This design was run with a modified .lib file in place of the original IHP SG13G2 PDK's. Gate delays, capacitances and power were changed (see the excerpt below), so these are not the results of the original IHP SG13G2. The PDK's .lef, .gds and wire RC files are unchanged.

<file path="src/rtl/uart_pkg.sv">
// Shared UART definitions for the receiver and the future transmitter.
//   UART_DATA_BITS : payload bits per frame (8N1)
//   rx_state_t     : receiver FSM state encoding
package uart_pkg;

  localparam int UART_DATA_BITS = 8;

  typedef enum logic [2:0] {
    IDLE,
    START,
    DATA,
    STOP,
    BREAK
  } rx_state_t;

endpackage

</file>
<file path="src/rtl/bit_synchronizer.sv">
// Multi-flop synchroniser for a single asynchronous level signal.
// Reusable for rxd, cts and rts crossings.
//   clk   : destination clock
//   reset : synchronous, active-high; loads RESET_VALUE into every stage
//   d     : asynchronous input
//   q     : synchronised output (last stage)
module bit_synchronizer #(
  parameter int   STAGES      = 2,
  parameter logic RESET_VALUE = 1'b1
) (
  input  logic clk,
  input  logic reset,
  input  logic d,
  output logic q
);

  logic [STAGES-1:0] sync;

  always_ff @(posedge clk) begin
    if (reset) begin
      sync <= {STAGES{RESET_VALUE}};
    end else begin
      sync <= {sync[STAGES-2:0], d};
    end
  end

  assign q = sync[STAGES-1];

endmodule

</file>
<file path="src/rtl/uart_receiver.sv">
// UART receiver, 8N1, LSB first. Feeds the controller's receive FIFO.
//   clk           : system clock
//   reset         : synchronous, active-high
//   rxd           : asynchronous serial line, idle high
//   data          : last correctly received byte, held between ok strobes
//   ok            : one-cycle strobe, data valid in the same cycle
//   waiting       : high while idle and hunting for a start bit
//   framing_error : one-cycle strobe when the stop bit samples low
//
// Output handshake: ok is a pure strobe with no back-pressure; the consumer
// must capture data in the cycle ok is high. framing_error never coincides
// with ok, and data is left untouched on a framing error.
module uart_receiver
  import uart_pkg::*;
#(
  parameter int CLK_PER_BIT = 868,
  parameter int SYNC_STAGES = 2
) (
  input  logic       clk,
  input  logic       reset,
  input  logic       rxd,
  output logic [7:0] data,
  output logic       ok,
  output logic       waiting,
  output logic       framing_error
);

  localparam int CNT_W = $clog2(CLK_PER_BIT);
  localparam logic [CNT_W-1:0] HALF_LAST = CNT_W'(CLK_PER_BIT / 2 - 1);
  localparam logic [CNT_W-1:0] BIT_LAST  = CNT_W'(CLK_PER_BIT - 1);
  localparam logic [2:0]       LAST_IDX  = 3'(UART_DATA_BITS - 1);

  logic rx_s;

  bit_synchronizer #(
    .STAGES      (SYNC_STAGES),
    .RESET_VALUE (1'b1)
  ) u_rx_sync (
    .clk   (clk),
    .reset (reset),
    .d     (rxd),
    .q     (rx_s)
  );

  rx_state_t                 state_q, state_d;
  logic [CNT_W-1:0]          cnt_q, cnt_d;
  logic [2:0]                idx_q, idx_d;
  logic [UART_DATA_BITS-1:0] shift_q, shift_d;
  logic [7:0]                data_d;
  logic                      ok_d, fe_d;

  always_ff @(posedge clk) begin
    if (reset) begin
      state_q       <= IDLE;
      cnt_q         <= '0;
      idx_q         <= '0;
      shift_q       <= '0;
      data          <= 8'h00;
      ok            <= 1'b0;
      framing_error <= 1'b0;
    end else begin
      state_q       <= state_d;
      cnt_q         <= cnt_d;
      idx_q         <= idx_d;
      shift_q       <= shift_d;
      data          <= data_d;
      ok            <= ok_d;
      framing_error <= fe_d;
    end
  end

  always_comb begin
    state_d = state_q;
    cnt_d   = cnt_q;
    idx_d   = idx_q;
    shift_d = shift_q;
    data_d  = data;
    ok_d    = 1'b0;
    fe_d    = 1'b0;

    case (state_q)
      IDLE: begin
        if (!rx_s) begin
          cnt_d   = '0;
          state_d = START;
        end
      end

      // Wait half a bit so every later sample lands mid-bit; a line that is
      // high again by then was only a glitch.
      START: begin
        if (cnt_q == HALF_LAST) begin
          cnt_d = '0;
          if (!rx_s) begin
            idx_d   = '0;
            state_d = DATA;
          end else begin
            state_d = IDLE;
          end
        end else begin
          cnt_d = cnt_q + 1'b1;
        end
      end

      DATA: begin
        if (cnt_q == BIT_LAST) begin
          cnt_d          = '0;
          shift_d[idx_q] = rx_s;
          if (idx_q == LAST_IDX) begin
            state_d = STOP;
          end else begin
            idx_d = idx_q + 3'd1;
          end
        end else begin
          cnt_d = cnt_q + 1'b1;
        end
      end

      // Leaving at the middle of the stop bit gives half a bit of slack to
      // catch a start edge that immediately follows.
      STOP: begin
        if (cnt_q == BIT_LAST) begin
          cnt_d = '0;
          if (rx_s) begin
            data_d  = shift_q;
            ok_d    = 1'b1;
            state_d = IDLE;
          end else begin
            fe_d    = 1'b1;
            state_d = BREAK;
          end
        end else begin
          cnt_d = cnt_q + 1'b1;
        end
      end

      // Line held low after a bad stop bit: wait for it to return high so a
      // long break yields a single framing error and no phantom bytes.
      BREAK: begin
        if (rx_s) begin
          state_d = IDLE;
        end
      end

      default: begin
        state_d = IDLE;
      end
    endcase
  end

  assign waiting = (state_q == IDLE);

endmodule
</file>
<file path="config.mk">
export PLATFORM = ihp-sg13g2
export DESIGN_NAME = uart_receiver
export DESIGN_NICKNAME = d
export VERILOG_FILES = /design/src/rtl/uart_pkg.sv /design/src/rtl/bit_synchronizer.sv /design/src/rtl/uart_receiver.sv
export SDC_FILE = /design/constraint.sdc
export NUM_CORES = 1
export LEC_CHECK = 0
export ABC_AREA = 1
export BUFFER_PORTS_ARGS = -buffer_cell sg13g2_buf_2
export CAP_MARGIN = 10
export CORE_MARGIN = 20
export CORE_UTILIZATION = 30
export DETAILED_ROUTE_END_ITERATION = 12
export GPL_ROUTABILITY_DRIVEN = 0
export GPL_TIMING_DRIVEN = 0
export LIB_FILES = /design/modified/sg13g2_stdcell_typ_1p20V_25C.lib
export PLACE_DENSITY_LB_ADDON = 0.12
export SLEW_MARGIN = 20
export SYNTH_ARGS = -nofsm -noshare
export SYNTH_HDL_FRONTEND = slang
export SYNTH_HIERARCHICAL = 1
export SYNTH_SLANG_ARGS = --single-unit
</file>
<file path="constraint.sdc">
create_clock -name clk -period 0.85 [get_ports clk]
set_input_delay 0.085 -clock clk [delete_from_list [all_inputs] [get_ports clk]]
set_output_delay 0.085 -clock clk [all_outputs]
set_load 0.005 [all_outputs]
</file>
<file path="ihp-sg13g2_excerpts/config.mk">
# Some lines of ihp-sg13g2/config.mk
# The design's config.mk overrides what is set with ?=.
export DONT_USE_CELLS += \
sg13g2_lgcp_1 \
sg13g2_sighold \
sg13g2_slgcp_1 \
sg13g2_dfrbp_2
export CORE_MARGIN ?= 17.5
export PLACE_DENSITY ?= 0.65
export MIN_ROUTING_LAYER    ?= Metal2
export MAX_ROUTING_LAYER    ?= Metal5
</file>
<file path="ihp-sg13g2_excerpts/tech.lef">
# Some lines of ihp-sg13g2/lef/sg13g2_tech.lef
LAYER Metal1
  TYPE ROUTING ;
  DIRECTION HORIZONTAL ;
  PITCH 0.42 ;
  WIDTH 0.16 ;
END Metal1
LAYER Metal2
  TYPE ROUTING ;
  DIRECTION VERTICAL ;
  PITCH 0.48 ;
  WIDTH 0.20 ;
END Metal2
LAYER Metal3
  TYPE ROUTING ;
  DIRECTION HORIZONTAL ;
  PITCH 0.42 ;
  WIDTH 0.20 ;
END Metal3
LAYER Metal4
  TYPE ROUTING ;
  DIRECTION VERTICAL ;
  PITCH 0.48 ;
  WIDTH 0.20 ;
END Metal4
LAYER Metal5
  TYPE ROUTING ;
  DIRECTION HORIZONTAL ;
  PITCH 0.42 ;
  WIDTH 0.20 ;
END Metal5
# Some lines of ihp-sg13g2/lef/sg13g2_stdcell.lef
SITE CoreSite
  CLASS CORE ;
  SIZE 0.48 BY 3.78 ;
END CoreSite
</file>
<file path="ihp-sg13g2_excerpts/setRC.tcl">
# Some lines of ihp-sg13g2/setRC.tcl
# Resistance in kohm and capacitance in pF, per um of wire. Final timing uses extracted values instead.
set_layer_rc -layer Metal2 -resistance 2.53519E-03 -capacitance 1.69121E-04
set_layer_rc -layer Metal3 -resistance 1.54329E-03 -capacitance 1.82832E-04
set_layer_rc -layer Metal4 -resistance 6.31424E-04 -capacitance 1.66454E-04
set_layer_rc -layer Metal5 -resistance 6.84051E-04 -capacitance 8.57431E-05
set_wire_rc -signal -resistance 2.07259E-03 -capacitance 1.73072E-04
set_wire_rc -clock -resistance 2.48603E-03 -capacitance 1.44812E-04
</file>
<file path="ihp-sg13g2_excerpts/modified/cells.lib">
/* modified .lib (not the original values) */
/* Excerpt of the modified library that the flow read. It holds, for a selection of cell families,
   the type with the most total area after synthesis (run 1). Some cells of the worst setup path
   after layout (run 1) are included. Delay tables are given for some arcs of that path, cut to the
   rows and columns near its slews and loads. The other tables are samples, cut to their first index
   points. Other cells, attributes and tables are omitted. */
/* /design/modified/sg13g2_stdcell_typ_1p20V_25C.lib (modified) */
library (sg13g2_stdcell_typ_1p20V_25C) {
  delay_model : table_lookup;
  capacitive_load_unit (1,pf);
  leakage_power_unit : "1pW";
  time_unit : "1ns";
  voltage_unit : "1V";
  nom_voltage : 1.2;
  power_lut_template (POWER_7x7ds1) {
    variable_1 : input_transition_time;
    variable_2 : total_output_net_capacitance;
  }
  lu_table_template (TIMING_DELAY_7x7ds1) {
    variable_1 : input_net_transition;
    variable_2 : total_output_net_capacitance;
  }
  power_lut_template (passive_POWER_7x1ds1) {
    variable_1 : input_transition_time;
  }
  cell (sg13g2_a21oi_1) {
    area : 9.072;
    cell_leakage_power : 241.546;
    pin (Y) {
      direction : "output";
      function : "!((A1*A2)+B1)";
      timing () {
        related_pin : "A1";
        timing_sense : negative_unate;
        timing_type : combinational;
        cell_rise (TIMING_DELAY_7x7ds1) {
          index_1 ("0.0186, 0.0966, 0.174");
          index_2 ("0.001, 0.0234, 0.039");
          values ( \
            "0.0417501, 0.159046, 0.239175", \
            "0.0646565, 0.187934, 0.268441", \
            "0.0771956, 0.212222, 0.293753" \
          );
        }
      }
    }
    pin (A1) {
      direction : "input";
      capacitance : 0.00331531;
    }
    pin (A2) {
      direction : "input";
      capacitance : 0.00335444;
    }
    pin (B1) {
      direction : "input";
      capacitance : 0.00316612;
    }
  }
  cell (sg13g2_and2_1) {
    area : 9.072;
    cell_leakage_power : 255.955;
    pin (X) {
      direction : "output";
      function : "(A*B)";
      timing () {
        related_pin : "A";
        timing_sense : positive_unate;
        timing_type : combinational;
        cell_rise (TIMING_DELAY_7x7ds1) {
          index_1 ("0.0186, 0.0966, 0.174");
          index_2 ("0.001, 0.0234");
          values ( \
            "0.053701, 0.109416", \
            "0.0797746, 0.136278", \
            "0.0968849, 0.154058" \
          );
        }
      }
    }
    pin (A) {
      direction : "input";
      capacitance : 0.00205947;
    }
    pin (B) {
      direction : "input";
      capacitance : 0.00205426;
    }
  }
  cell (sg13g2_buf_1) {
    area : 7.2576;
    cell_leakage_power : 259.245;
    pin (X) {
      direction : "output";
      function : "A";
      timing () {
        related_pin : "A";
        timing_sense : positive_unate;
        timing_type : combinational;
        cell_fall (TIMING_DELAY_7x7ds1) {
          index_1 ("0.0186, 0.0966");
          index_2 ("0.001, 0.0234");
          values ( \
            "0.0463745, 0.0949441", \
            "0.0752235, 0.12508" \
          );
        }
      }
    }
    pin (A) {
      direction : "input";
      capacitance : 0.00203705;
    }
  }
  cell (sg13g2_dfrbpq_1) {
    area : 48.9888;
    cell_leakage_power : 704.512;
    pin (Q) {
      direction : "output";
      function : "IQ";
    }
    pin (CLK) {
      direction : "input";
      capacitance : 0.00232653;
      internal_power () {
        rise_power (passive_POWER_7x1ds1) {
          index_1 ("0.0186, 0.0966, 0.174");
          values ( \
            "0.0082851, 0.00799537, 0.00801517" \
          );
        }
      }
    }
    pin (D) {
      direction : "input";
      capacitance : 0.00119248;
    }
    pin (RESET_B) {
      direction : "input";
      capacitance : 0.00427279;
    }
    ff (IQ,IQN) {
      clear : "RESET_B'";
      clocked_on : "CLK";
      next_state : "D";
    }
  }
  cell (sg13g2_dfrbpq_2) {
    area : 50.8032;
    pin (Q) {
      direction : "output";
      function : "IQ";
      timing () {
        related_pin : "CLK";
        timing_sense : non_unate;
        timing_type : rising_edge;
        cell_rise (TIMING_DELAY_7x7ds1) {
          index_1 ("0.0186, 0.0966, 0.174");
          index_2 ("0.001, 0.0468");
          values ( \
            "0.149056, 0.212928", \
            "0.182475, 0.246339", \
            "0.205336, 0.269186" \
          );
        }
      }
    }
    pin (CLK) {
      direction : "input";
      capacitance : 0.00233441;
    }
    pin (D) {
      direction : "input";
      capacitance : 0.00119556;
    }
    pin (RESET_B) {
      direction : "input";
      capacitance : 0.0043098;
    }
    ff (IQ,IQN) {
      clear : "RESET_B'";
      clocked_on : "CLK";
      next_state : "D";
    }
  }
  cell (sg13g2_inv_1) {
    area : 5.4432;
    cell_leakage_power : 103.955;
    pin (Y) {
      direction : "output";
      function : "!(A)";
      timing () {
        related_pin : "A";
        timing_sense : negative_unate;
        timing_type : combinational;
        cell_rise (TIMING_DELAY_7x7ds1) {
          index_1 ("0.0186, 0.0966, 0.174");
          index_2 ("0.001, 0.0234");
          values ( \
            "0.0180969, 0.0747093", \
            "0.0350534, 0.112094", \
            "0.0435242, 0.141706" \
          );
        }
      }
      internal_power () {
        related_pin : "A";
        rise_power (POWER_7x7ds1) {
          index_1 ("0.0186, 0.0966, 0.174");
          index_2 ("0.001, 0.0234, 0.039");
          values ( \
            "0.00136653, 0.00175728, 0.0017519", \
            "0.00136613, 0.00153977, 0.00160876", \
            "0.00153126, 0.00148964, 0.00153131" \
          );
        }
      }
    }
    pin (A) {
      direction : "input";
      capacitance : 0.00312552;
    }
  }
  cell (sg13g2_nand2_1) {
    area : 7.2576;
    cell_leakage_power : 176.303;
    pin (Y) {
      direction : "output";
      function : "!(A*B)";
    }
    pin (A) {
      direction : "input";
      capacitance : 0.00253962;
    }
    pin (B) {
      direction : "input";
      capacitance : 0.00262075;
    }
  }
  cell (sg13g2_nand2_2) {
    area : 10.8864;
    pin (Y) {
      direction : "output";
      function : "!(A*B)";
      timing () {
        related_pin : "B";
        timing_sense : negative_unate;
        timing_type : combinational;
        cell_fall (TIMING_DELAY_7x7ds1) {
          index_1 ("0.0186, 0.0966");
          index_2 ("0.001, 0.0468");
          values ( \
            "0.0358876, 0.142508", \
            "0.0613704, 0.182064" \
          );
        }
      }
    }
    pin (A) {
      direction : "input";
      capacitance : 0.00492063;
    }
    pin (B) {
      direction : "input";
      capacitance : 0.00502755;
    }
  }
  cell (sg13g2_nand2b_2) {
    area : 14.5152;
    pin (Y) {
      direction : "output";
      function : "!(!A_N*B)";
      timing () {
        related_pin : "B";
        timing_sense : negative_unate;
        timing_type : combinational;
        cell_fall (TIMING_DELAY_7x7ds1) {
          index_1 ("0.0966, 0.174");
          index_2 ("0.001, 0.0468");
          values ( \
            "0.0519468, 0.182302", \
            "0.0644604, 0.220693" \
          );
        }
      }
    }
    pin (A_N) {
      direction : "input";
      capacitance : 0.00193572;
    }
    pin (B) {
      direction : "input";
      capacitance : 0.00494178;
    }
  }
  cell (sg13g2_nor2_1) {
    area : 7.2576;
    cell_leakage_power : 108.63;
    pin (Y) {
      direction : "output";
      function : "!(A+B)";
      internal_power () {
        related_pin : "B";
        rise_power (POWER_7x7ds1) {
          index_1 ("0.0186, 0.0966");
          index_2 ("0.001, 0.0234");
          values ( \
            "0.00186792, 0.00221729", \
            "0.00179816, 0.00200548" \
          );
        }
      }
    }
    pin (A) {
      direction : "input";
      capacitance : 0.0022197;
    }
    pin (B) {
      direction : "input";
      capacitance : 0.00213091;
    }
  }
  cell (sg13g2_nor2_2) {
    area : 10.8864;
    pin (Y) {
      direction : "output";
      function : "!(A+B)";
      timing () {
        related_pin : "A";
        timing_sense : negative_unate;
        timing_type : combinational;
        cell_rise (TIMING_DELAY_7x7ds1) {
          index_1 ("0.0186, 0.0966");
          index_2 ("0.001, 0.0234");
          values ( \
            "0.0342733, 0.0923966", \
            "0.0545734, 0.119101" \
          );
        }
      }
    }
    pin (A) {
      direction : "input";
      capacitance : 0.00423642;
    }
    pin (B) {
      direction : "input";
      capacitance : 0.00409115;
    }
  }
  cell (sg13g2_o21ai_1) {
    area : 9.072;
    cell_leakage_power : 173.497;
    pin (Y) {
      direction : "output";
      function : "!((A1+A2)*B1)";
      timing () {
        related_pin : "A1";
        timing_sense : negative_unate;
        timing_type : combinational;
        cell_rise (TIMING_DELAY_7x7ds1) {
          index_1 ("0.0186, 0.0966, 0.174");
          index_2 ("0.001, 0.0234");
          values ( \
            "0.0795414, 0.266116", \
            "0.113464, 0.304678", \
            "0.135522, 0.33768" \
          );
        }
      }
    }
    pin (A1) {
      direction : "input";
      capacitance : 0.00246123;
    }
    pin (A2) {
      direction : "input";
      capacitance : 0.00243864;
    }
    pin (B1) {
      direction : "input";
      capacitance : 0.00234303;
    }
  }
  cell (sg13g2_tiehi) {
    area : 7.2576;
    cell_leakage_power : 135.294;
    pin (L_HI) {
      direction : "output";
      function : "1";
    }
  }
  cell (sg13g2_xnor2_1) {
    area : 14.5152;
    cell_leakage_power : 282.412;
    pin (Y) {
      direction : "output";
      function : "!(A^B)";
      timing () {
        related_pin : "A";
        timing_sense : non_unate;
        timing_type : combinational;
        cell_rise (TIMING_DELAY_7x7ds1) {
          index_1 ("0.0186, 0.0966");
          index_2 ("0.001, 0.0234, 0.039");
          values ( \
            "0.0446048, 0.15286, 0.226605", \
            "0.067189, 0.179238, 0.253281" \
          );
        }
      }
    }
    pin (A) {
      direction : "input";
      capacitance : 0.00556557;
    }
    pin (B) {
      direction : "input";
      capacitance : 0.00503743;
    }
  }
}
</file>
Results with the modified .lib:
# --- Use of the excerpt's cells after synthesis (run 1) ---
synth_cell_usage:
  columns: ["cell_type", "n", "total_area_um2"]
  rows:
  - ["dfrbpq_1", 36, 1763.6]
  - ["nor2_1", 76, 551.6]
  - ["inv_1", 27, 147.0]
  - ["nand2_1", 14, 101.6]
  - ["a21oi_1", 6, 54.4]
  - ["nor2_2", 5, 54.4]
  - ["nand2_2", 4, 43.5]
  - ["xnor2_1", 3, 43.5]
  - ["and2_1", 4, 36.3]
  - ["buf_1", 4, 29.0]
  - ["tiehi", 2, 14.5]
  - ["o21ai_1", 1, 9.1]
  - ["other types (11)", 73, 751.2]
  - ["total", 255, 3599.8]

# --- Cell delays on the worst setup path of the routed design (run 1) ---
# With extracted wires. A load is pins plus wire; the timer also models wire resistance, so a delay can differ from the table's value at that load.
layout_launch:
  kind: "flip-flop to flip-flop"
  launch_clock_arrival_ns: 0.1894
layout_path_arcs:
  columns: ["cell_type", "arc", "edge_in_out", "input_wire_delay_ns", "input_slew_ns", "fanout", "load_pF", "arc_delay_ns", "t_out_ns"]
  rows:
  - ["dfrbpq_2", "CLK to Q", "rise to rise", 0.0000, 0.0329, 2, 0.0194, 0.1807, 0.3701]
  - ["nand2_2", "B to Y", "rise to fall", 0.0003, 0.0461, 2, 0.0169, 0.0835, 0.4539]
  - ["buf_2", "A to X", "fall to fall", 0.0004, 0.0664, 2, 0.0131, 0.0877, 0.5420]
  - ["nor4_2", "D to Y", "fall to rise", 0.0003, 0.0295, 2, 0.0113, 0.1114, 0.6537]
  - ["nand2b_2", "B to Y", "rise to fall", 0.0001, 0.1326, 4, 0.0150, 0.1011, 0.7549]
  - ["buf_1", "A to X", "fall to fall", 0.0002, 0.0774, 1, 0.0062, 0.0796, 0.8347]
  - ["nor3_2", "B to Y", "fall to rise", 0.0001, 0.0265, 2, 0.0099, 0.0931, 0.9279]
  - ["nor2_2", "B to Y", "rise to fall", 0.0001, 0.0829, 1, 0.0069, 0.0410, 0.9690]
  - ["nor2_2", "A to Y", "fall to rise", 0.0001, 0.0256, 1, 0.0027, 0.0406, 1.0097]
  - ["and2_1", "A to X", "rise to rise", 0.0000, 0.0290, 1, 0.0032, 0.0627, 1.0724]
layout_capture:
  arrival_time_ns: 1.0725
  required_time_ns: 0.9408
  path_slack_ns: -0.1316

Results with the modified .lib:
==> results.sh, run 1 <==
export IMPL_synthMuxAreaShare_pct=0
export IMPL_taps=0
export IMPL_cp_max_fo=4
export IMPL_clock_latency_ps=190
export IMPL_r2r_end="cnt_q[8]"
export IMPL_wl_metal4_um=250
export IMPL_synthDominantCellAreaShare_pct=49.0
export IMPL_dr_wl_metal3_um=3330
export IMPL_rows=28
export IMPL_path_delay_family="simple AND/OR/NAND/NOR gates"
export IMPL_cts_buffer_depth=2
export IMPL_synthXorXnorAreaFrac_pct=1.21
export IMPL_synth_cells=255
export IMPL_cp_cell_sequence="nand2_2, buf_2, nor4_2, nand2b_2, buf_1, nor3_2, nor2_2, nor2_2, and2_1"
export IMPL_clock_sinks=36
export IMPL_yosysTopAreaCell="dfrbpq_1"
export IMPL_cap_viol_max_count=0
export IMPL_leakagePower_nw=909
export IMPL_endpoint="cnt_q[8]"
export IMPL_max_stage_delay_ps=180
export IMPL_hold_viol_final=0
export IMPL_drt_initial_drc_count=107
export IMPL_stdcell_area_mm2=0.00546
export IMPL_ys_seq_area_share_pct=49.0
export IMPL_power_density_mw_per_mm2=783
export IMPL_rsz0062_at_grt="true"
export IMPL_netlist_cell_type_count=23
export IMPL_timing_rr_start="cnt_q[0]"
export IMPL_worst_r2r_cell_count=9
export IMPL_final_antenna_net_count=0
export IMPL_fin_nets=393
export IMPL_violations="setup timing"
export IMPL_cts_tree="built"
export IMPL_avgViaCountPerCell=4.99
export IMPL_reg2reg_slack_ps=-130
export IMPL_postCtsHoldBufs=0
export IMPL_wl_um=7910
export IMPL_core_region_area_mm2=0.0115
export IMPL_tns_ps=-1850
export IMPL_synth_area_top_cells="dfrbpq_1 49%, nor2_1 15%, nor3_1 9.1%"
export IMPL_slew_violations=0
export IMPL_syn_area_mm2=0.00360
export IMPL_avgSynthCellArea_um2=14.1
export IMPL_antenna_found_initial=0
export IMPL_initial_core_util_pct=31.2
export IMPL_path_clk_slew_ps=30
export IMPL_crit_type="reg2reg"
export IMPL_fin_util_pct=47.4
export IMPL_status="complete, but fails checks"
export IMPL_relSlewSlack_pct=91.8
export IMPL_wl_metal2_um=4340
export IMPL_period_share_pct=115
export IMPL_hp_class="in2reg"
export IMPL_cts_buffers=9
export IMPL_syn_to_final_growth_pct=51.7
export IMPL_path_depth=9
export IMPL_cpMostUsedCell="nor2_2"
export IMPL_drv_fanout=0
export IMPL_io_pins=14
export IMPL_arrival_ps=1070
export IMPL_grt_pass1_wl_um=12300
export IMPL_max_freq_ghz=1.02
export IMPL_wl_per_cell_um=20.2
export IMPL_cts_root_buffer="buf_4"
export IMPL_ys_top_cells_by_count="76 x nor2_1, 36 x dfrbpq_1, 36 x nor3_1, 27 x inv_1, 14 x nand2_1"
export IMPL_crit_path_start="cnt_q[0]"
export IMPL_crit_required_ps=940
export IMPL_yosys_area_share_simple_pct=41.3
export IMPL_synth_warnings=4
export IMPL_synth_flop_cell="dfrbpq_1"
export IMPL_drt_pass1_iter_count=4
export IMPL_dp_hpwl_um=4850
export IMPL_antenna_cells=0
export IMPL_grt_overflow_total=0
export IMPL_die_y_um=150
export IMPL_cts_htree_levels=3
export IMPL_grt_pass1_vias=2014
export IMPL_grt_max_degree=9
export IMPL_vias=1955
export IMPL_crit_path_start_kind="register"
export IMPL_crit_slowest_cell="dfrbpq_2"
export IMPL_n_fill_cell=699
export IMPL_period_minus_slack_ps=982
export IMPL_drc=0
export IMPL_setup_viol=31
export IMPL_placed_area_mm2=0.00402
export IMPL_die_x_um=150
export IMPL_worst_path_buf_inv=2
export IMPL_finClkSkew_ps=2.28
export IMPL_postLayoutSetupSlackWorst_ps=-132
export IMPL_worst_slew_pin_slew_ps=205
export IMPL_grt_usage_pct=4.98
export IMPL_ys_ff_latch=36
export IMPL_synth_comb_area_leader="simple AND/OR/NAND/NOR gates"
export IMPL_io_buffers=13
export IMPL_ir_worst_vdd_uv=7160
export IMPL_yosysMostFrequentCell="nor2_1"
export IMPL_drive_gt1_share_pct=47.4
export IMPL_worstSetupEndpointType="register"
export IMPL_synth_compound_area_share_pct=1.76
export IMPL_dieArea_mm2=0.0224
==> worst register-to-register path, stage delays in order (launching register included) <==
cell      delay [ps]
dfrbpq_2         180
nand2_2           80
buf_2             90
nor4_2           110
nand2b_2         100
buf_1             80
nor3_2            90
nor2_2            40
nor2_2            40
and2_1            60
==> stage by stage <==
| step | hold slack [ps] | power, mW | cells | setup WS (ps) |
|---|---|---|---|---|
| finish | 31.1 | 4.28 | 392 | -132 |
| global route | 13.3 | 4.52 | 392 | -195 |
| CTS | 20.2 | 3.93 | 382 | -59.6 |
| detailed placement | 226 | 2.47 | 309 | -366 |
| global placement | 224 | 2.44 | 302 | -255 |
| floorplan | 164 | 2.26 | 289 | 38.4 |
==> placed cells by master (no fill, tap or decap), drive strengths merged <==
cell type / netlist / routed
nand2b: 4 / 4
buf: 7 / 110
and2: 4 / 4
nor4: 5 / 5
nand2: 18 / 18
nand3: 5 / 5
nor2: 81 / 81
dfrbpq: 36 / 36
xnor2: 3 / 3
a21oi: 6 / 6
nor3: 44 / 44
inv: 29 / 29
nor2b: 10 / 10
o21ai: 1 / 1
tiehi: 2 / 36
==> state kept, by name (all words and copies together) (netlist names) <==
| name | flops |
|---|---|
| u_rx_sync/sync | 2 |
| idx_q | 3 |
| data | 8 |
| framing_error | 1 |
| cnt_q | 10 |
| state_q | 3 |
| shift_q | 8 |
| ok | 1 |
==> how the worst min path moves through the flow <==
| stage | slack, ps | start | cells after the start | endpoint |
|---|---|---|---|---|
| floorplan | 160 | reset | 2 | u_rx_sync/sync[0] |
| global placement | 220 | u_rx_sync/sync[0] | 2 | u_rx_sync/sync[1] |
| detailed placement | 230 | u_rx_sync/sync[0] | 2 | u_rx_sync/sync[1] |
| CTS | 20 | rxd | 3 | u_rx_sync/sync[0] |
| global route | 10 | rxd | 3 | u_rx_sync/sync[0] |
| finish | 30 | rxd | 3 | u_rx_sync/sync[0] |
==> kinds of logic (layout without fill, tap and decap cells) <==
group,Yosys count,after routing
simple gates,171,171
other cells,2,36
xor+xnor,3,3
buf+inv,36,139
compound gates,7,7
flops,36,36
==> timing repair <==
action                                  in CTS  in global routing
setup buffers                               61                 13
gates resized for setup                     98                 49
hold endpoints to repair                     0                  0
pin swaps                                   35                 34
gates cloned                                 0                  0
endpoints found under the setup margin      32                 34
==> per-layer routing <==
metal / global-route usage, % / vias up / share of wire (%)
Metal2: 12.4 / 836 / 55
Metal3: 8.05 / 44 / 42
Metal5: 0 / - / 0
Metal4: 0 / 0 / 3.2
Metal1: - / 1075 / -
==> power by group <==
| group | internal [mW] | total, mW | switching (mW) |
|---|---|---|---|
| registers | 1.79 | 1.83 | 0.0339 |
| logic | 0.837 | 1.58 | 0.746 |
| clock network | 0.496 | 0.867 | 0.370 |
| total | 3.13 | 4.28 | 1.15 |
==> area by class of cell <==
cell class | count | area (um^2) | share of cell area (%)
flip-flops and latches | 36 | 1790 | 32.7
multi-input cells | 181 | 2070 | 37.9
tie cells | 36 | 261 | 4.78
inverters | 29 | 181 | 3.32
plain buffers | 7 | 99.8 | 1.83
repair buffers | 90 | 896 | 16.4
clock buffers | 13 | 167 | 3.06
Power figures use the tool's default switching activity.
==> run 2: changes to the inputs <==
--- a/constraint.sdc
+++ b/constraint.sdc
@@ -3,2 +3,2 @@
 set_output_delay 0.085 -clock clk [all_outputs]
-set_load 0.005 [all_outputs]
+set_load 0.02 [all_outputs]
Results with the modified .lib:
==> run 2 against run 1 <==
  * The flow still finishes with violations (setup timing)
  * Via count grew 0.46%
  * Total power is 0.34% higher
  * Clock skew about the same
  * Combinational power about the same
  * Largest cell class unchanged
  * Highest routed layer is now Metal5
==> results.sh, run 2 (same netlist as run 1, synthesis figures left out) <==
export IMPL_wl_um=7880
export IMPL_worst_r2r_cell_count=9
export IMPL_core_region_area_mm2=0.0115
export IMPL_rows=28
export IMPL_crit_type="reg2reg"
export IMPL_p_switching_mw=1.16
export IMPL_period_share_pct=114
export IMPL_setup_viol=31
export IMPL_p_clk_share_pct=20.2
export IMPL_slew_violations=0
export IMPL_dp_hpwl_um=4850
export IMPL_die_y_um=150
export IMPL_placed_area_mm2=0.00402
export IMPL_drv_fanout=0
export IMPL_final_common_cell="buf_1"
export IMPL_die_x_um=150
export IMPL_cts_htree_levels=3
export IMPL_hp_start="rxd"
export IMPL_dieArea_mm2=0.0224
export IMPL_grt_usage_pct=4.98
export IMPL_hp_class="in2reg"
export IMPL_power_density_mw_per_mm2=786
export IMPL_taps=0
export IMPL_max_freq_ghz=1.03
export IMPL_vias=1964
export IMPL_grt_pass1_vias=2014
export IMPL_worst_slew_pin_slew_ps=205
export IMPL_avgViaCountPerCell=5.01
export IMPL_violations="setup timing"
export IMPL_io_pins=14
export IMPL_crit_path_start="cnt_q[0]"
export IMPL_power_mw=4.29
export IMPL_io_buffers=13
export IMPL_cap_viol_max_count=0
export IMPL_drc=0
export IMPL_cts_tree="built"
export IMPL_ir_worst_vdd_uv=7120
export IMPL_crit_path_start_kind="register"
export IMPL_worstSetupEndpointType="register"
export IMPL_hold_path_cell_count=3
export IMPL_tns_ps=-1690
export IMPL_cp_max_fo=4
export IMPL_postLayoutSetupSlackWorst_ps=-119
export IMPL_final_antenna_net_count=0
export IMPL_syn_to_final_growth_pct=51.8
export IMPL_clock_sinks=36
export IMPL_largest_registers="cnt_q: 10 flops, data: 8 flops, shift_q: 8 flops"
export IMPL_rsz0062_at_grt="true"
export IMPL_fin_util_pct=47.4
export IMPL_holdWs_ps=31.2
export IMPL_stdcell_area_mm2=0.00546
export IMPL_clock_latency_ps=190
export IMPL_drive_gt1_share_pct=47.7
export IMPL_timing_rr_start="cnt_q[0]"
export IMPL_wl_per_cell_um=20.1
export IMPL_antenna_found_initial=0
export IMPL_finClkSkew_ps=2.77
export IMPL_power_share_sequential_pct=42.6
export IMPL_period_minus_slack_ps=969
export IMPL_hold_viol_final=0
export IMPL_crit_required_ps=940
export IMPL_drt_initial_drc_count=124
export IMPL_n_fill_cell=699
export IMPL_initial_core_util_pct=31.2
export IMPL_leakagePower_nw=908
export IMPL_drt_pass1_iter_count=4
export IMPL_postCtsHoldBufs=0
export IMPL_fin_nets=393
export IMPL_largest_register="cnt_q"
export IMPL_final_cell_mix="55 x buf_1, 49 x nor2_2, 38 x nor3_2, 36 x tiehi, 35 x buf_2"
export IMPL_max_stage_delay_ps=180
export IMPL_cts_buffers=9
export IMPL_switching_share_pct=27.0
export IMPL_path_clk_slew_ps=30
export IMPL_cp_cell_sequence="nand2_2, buf_2, nor4_2, nand2b_2, buf_1, nor3_2, nor2_2, nor2_2, and2_1"
export IMPL_cts_root_buffer="buf_4"
export IMPL_p_int_mw=3.13
export IMPL_status="complete, but fails checks"
export IMPL_crit_slowest_cell="dfrbpq_2"
export IMPL_cpMostUsedCell="nor2_2"
export IMPL_cts_buffer_depth=2
export IMPL_grt_overflow_total=0
export IMPL_grt_pass1_wl_um=12300
export IMPL_arrival_ps=1060
export IMPL_largest_reg_flops=10
export IMPL_grt_max_degree=9
export IMPL_p_comb_share_pct=37.3
export IMPL_antenna_cells=0
export IMPL_relSlewSlack_pct=91.8
-- run 2: cell count changes in the layout (fill, tap and decap cells not counted) --
| cell | before | now |
|---|---|---|
| nor2_2 | 48 | 49 |
| nor2_1 | 33 | 32 |
-- run 2: path summary, 6_finish.rpt --
check	slack, ps	end
min	30	u_rx_sync/sync[0]
max reg2reg	-120	cnt_q[8]
min reg2reg	230	u_rx_sync/sync[1]
max	-120	cnt_q[8]
-- run 2: area by class of cell --
class                           count  area [um^2]  area share, %
Inverter                           29          181           3.32
Multi-Input combinational cell    181         2070           37.9
Clock buffer                       13          167           3.05
Timing Repair Buffer               90          896           16.4
Sequential cell                    36         1790           32.7
Buffer                              7         99.8           1.83
Tie cell                           36          261           4.78
-- run 2: critical path: cells and delay by family, from the launching register on --
family | cells | cell delay (ps)
buf+inv | 2 | 160
flops | 1 | 180
simple gates | 7 | 520
-- run 2: repair_timing --
action | CTS | global route
endpoints found under the hold margin | 0 | 0
setup buffers | 61 | 13
pin swaps | 35 | 34
gates resized for setup | 98 | 50
endpoints found under the setup margin | 32 | 34
-- run 2: stage by stage --
step           setup slack, ps  std cells
4_1_cts                  -59.6        382
6_report                  -119        392
2_1_floorplan             38.4        289
3_5_place_dp              -366        309
3_3_place_gp              -255        302
5_1_grt                   -182        392
-- run 2: power groups by stage --
stage / sequential [mW] / clock [mW] / combinational [mW]
final: 1.83 / 0.866 / 1.60
after global routing: 1.83 / 0.978 / 1.73
after CTS: 1.82 / 0.903 / 1.22
after detailed placement: 1.84 / 0 / 0.650
after global placement: 1.84 / 0 / 0.617
after floorplan: 1.83 / 0 / 0.446
-- run 2: routing by layer --
| metal | vias up | part of all wire [%] | wire, um | GRT usage (%) |
|---|---|---|---|---|
| Metal5 | - | 0.16 | 13 | 0 |
| Metal4 | 2 | 3.6 | 281 | 0 |
| Metal3 | 52 | 42 | 3320 | 8.05 |
| Metal2 | 835 | 54 | 4270 | 12.4 |
| Metal1 | 1075 | - | - | - |
==> run 3: changes to the inputs <==
ABC_AREA = unset   (was 1)
CORE_UTILIZATION = 54   (was 30)
Results with the modified .lib:
==> run 3 against run 2 <==
  * The run still ends with setup timing unresolved
  * Design area decreased by 12%
  * Final cell count decreased by 19%
  * First-iteration DRC count increased by 13%
  * Combinational power decreased by 19%
  * Non-clock buffer count decreased by 25
  * Setup slack got worse by 160 ps
  * Via count decreased by 4.4%
==> results.sh, run 3 <==
export IMPL_status="complete, but fails checks"
export IMPL_violations="setup timing"
export IMPL_wl_per_cell_um=23.2
export IMPL_synthXorXnorAreaFrac_pct=3.27
export IMPL_rsz0062_at_grt="true"
export IMPL_antenna_cells=0
export IMPL_cts_htree_levels=3
export IMPL_postLayoutSetupSlackWorst_ps=-277
export IMPL_drt_initial_drc_count=140
export IMPL_grt_pass1_vias=1735
export IMPL_leakagePower_nw=238
export IMPL_postCtsHoldBufs=0
export IMPL_initial_core_util_pct=58.3
export IMPL_grt_overflow_total=0
export IMPL_clock_latency_ps=190
export IMPL_drt_pass1_iter_count=4
export IMPL_worst_slew_pin_slew_ps=216
export IMPL_synth_compound_area_share_pct=6.02
export IMPL_yosys_area_share_simple_pct=25.9
export IMPL_ys_seq_area_share_pct=49.6
export IMPL_synth_comb_area_leader="simple AND/OR/NAND/NOR gates"
export IMPL_switching_share_pct=27.7
export IMPL_cts_buffer_depth=2
export IMPL_synth_area_top_cells="dfrbpq_1 50%, mux2_1 9.2%, nor3_1 3.6%"
export IMPL_arrival_ps=1210
export IMPL_rows=20
export IMPL_fin_nets=315
export IMPL_power_density_mw_per_mm2=843
export IMPL_syn_area_mm2=0.00356
export IMPL_period_share_pct=133
export IMPL_path_clk_slew_ps=30
export IMPL_hold_viol_final=0
export IMPL_die_y_um=121
export IMPL_cp_max_fo=8
export IMPL_netlist_cell_type_count=28
export IMPL_max_freq_ghz=0.887
export IMPL_crit_type="reg2reg"
export IMPL_io_buffers=13
export IMPL_drv_fanout=0
export IMPL_final_antenna_net_count=0
export IMPL_final_cell_mix="45 x buf_1, 36 x tiehi, 28 x dfrbpq_1, 24 x buf_2, 18 x mux2_1"
export IMPL_n_fill_cell=229
export IMPL_synth_cells=208
export IMPL_finClkSkew_ps=6.79
export IMPL_crit_required_ps=930
export IMPL_grt_pass1_wl_um=10600
export IMPL_drc=0
export IMPL_cts_tree="built"
export IMPL_ir_worst_vdd_uv=15000
export IMPL_io_pins=14
export IMPL_synthDominantCellAreaShare_pct=49.6
export IMPL_slew_violations=0
export IMPL_yosysMostFrequentCell="dfrbpq_1"
export IMPL_antenna_found_initial=0
export IMPL_taps=0
export IMPL_die_x_um=121
export IMPL_avgSynthCellArea_um2=17.1
export IMPL_grt_usage_pct=6.77
export IMPL_wl_um=7340
export IMPL_p_comb_share_pct=31.9
export IMPL_ys_ff_latch=36
export IMPL_p_int_mw=2.93
export IMPL_p_switching_mw=1.12
export IMPL_drive_gt1_share_pct=27.4
export IMPL_crit_path_start_kind="register"
export IMPL_p_clk_share_pct=22.3
export IMPL_avgViaCountPerCell=5.92
export IMPL_dieArea_mm2=0.0147
export IMPL_power_share_sequential_pct=45.8
export IMPL_synth_warnings=4
export IMPL_fin_util_pct=78.8
export IMPL_grt_max_degree=9
export IMPL_relSlewSlack_pct=91.4
export IMPL_place_ws_ps=-544
export IMPL_cap_viol_max_count=0
export IMPL_worstSetupEndpointType="register"
export IMPL_cts_buffers=9
export IMPL_vias=1878
export IMPL_core_region_area_mm2=0.00610
export IMPL_synthMuxAreaShare_pct=9.18
export IMPL_dp_hpwl_um=4250
export IMPL_largest_registers="cnt_q: 10 flops, data: 8 flops, shift_q: 8 flops"
export IMPL_yosysTopAreaCell="dfrbpq_1"
export IMPL_final_common_cell="buf_1"
export IMPL_period_minus_slack_ps=1130
export IMPL_ys_top_cells_by_count="36 x dfrbpq_1, 18 x mux2_1, 14 x nor3_1, 12 x inv_1, 12 x nor2_1"
export IMPL_synth_flop_cell="dfrbpq_1"
export IMPL_largest_register="cnt_q"
export IMPL_hp_class="in2reg"
export IMPL_largest_reg_flops=10
export IMPL_cts_root_buffer="buf_4"
export IMPL_setup_viol=33
export IMPL_syn_to_final_growth_pct=35.1
export IMPL_clock_sinks=36
[run 3: cell types whose count changed in the layout (fill, tap and decap cells not counted), moves of 8 or more]
cell     previous run  this run
mux2_1              0        18
nor3_2             38         9
nor2_2             49         5
nand2_2            13         4
inv_1              22        10
buf_2              35        24
buf_1              55        45
nor2_1             32         7
nand4_1             0         8
[run 3: per-layer routing]
metal / vias to the layer above / routed length (um) / track usage (%)
Metal1: 934 / - / -
Metal3: 120 / 3000 / 10.5
Metal4: 0 / 712 / 0.461
Metal5: - / 0 / 0
Metal2: 824 / 3630 / 16.9
[run 3: path summary, 6_finish.rpt]
| path | from | to | slack, ps | cells after the start |
|---|---|---|---|---|
| setup / recovery | cnt_q[3] | data[0] | -280 | 7 |
| hold / removal | rxd | u_rx_sync/sync[0] | 50 | 2 |
| setup reg to reg | cnt_q[3] | data[0] | -280 | 7 |
| hold reg to reg | u_rx_sync/sync[0] | u_rx_sync/sync[1] | 260 | 1 |
[run 3: power by group through the flow]
stage,combinational [mW],sequential [mW],clock [mW]
after floorplan,0.517,1.83,0
after global placement,0.672,1.84,0
after detailed placement,0.712,1.84,0
after CTS,0.994,1.85,0.925
after global routing,1.39,1.86,1.01
final,1.29,1.86,0.902
[run 3: cell families (layout without fill, tap and decap cells)]
logic type | Yosys count | count (layout)
other | 2 | 36
AND/OR/NAND/NOR | 99 | 99
buffers and inverters | 25 | 100
AO/OA/AOI/OAI | 20 | 20
flip-flops | 36 | 36
XOR/XNOR | 8 | 8
multiplexers | 18 | 18
[run 3: through the flow]
step,area [um^2],hold slack (ps),cells,power (mW),TNS [ps]
floorplan,3840,184,242,2.35,-2950
CTS,4580,49.9,302,3.77,-5710
detailed placement,4040,244,266,2.56,-12030
global placement,3960,240,255,2.52,-8170
global route,4800,41.5,317,4.26,-8920
finish,4800,54.9,317,4.05,-6960
[run 3: layout make-up]
cell class | count | area (um^2) | share of cell area, %
Multi-Input combinational cell | 145 | 1800 | 37.5
Inverter | 12 | 68.9 | 1.44
Sequential cell | 36 | 1780 | 37.0
Buffer | 8 | 92.5 | 1.93
Clock buffer | 16 | 189 | 3.93
Timing Repair Buffer | 64 | 611 | 12.7
Tie cell | 36 | 261 | 5.44
[run 3: repair_timing]
item	4_1_cts	5_1_grt
endpoints found under the setup margin	34	34
pin swaps	19	16
resized for setup	40	24
setup buffers	23	19
endpoints found under the hold margin	0	0
cloned	0	0
[run 3: critical path, stage by stage, from the launching register on]
cell	delay, ps
dfrbpq_2	180
or2_1	120
nor4_2	180
buf_1	120
nand3_1	140
buf_8	110
mux2_1	100
and2_1	70
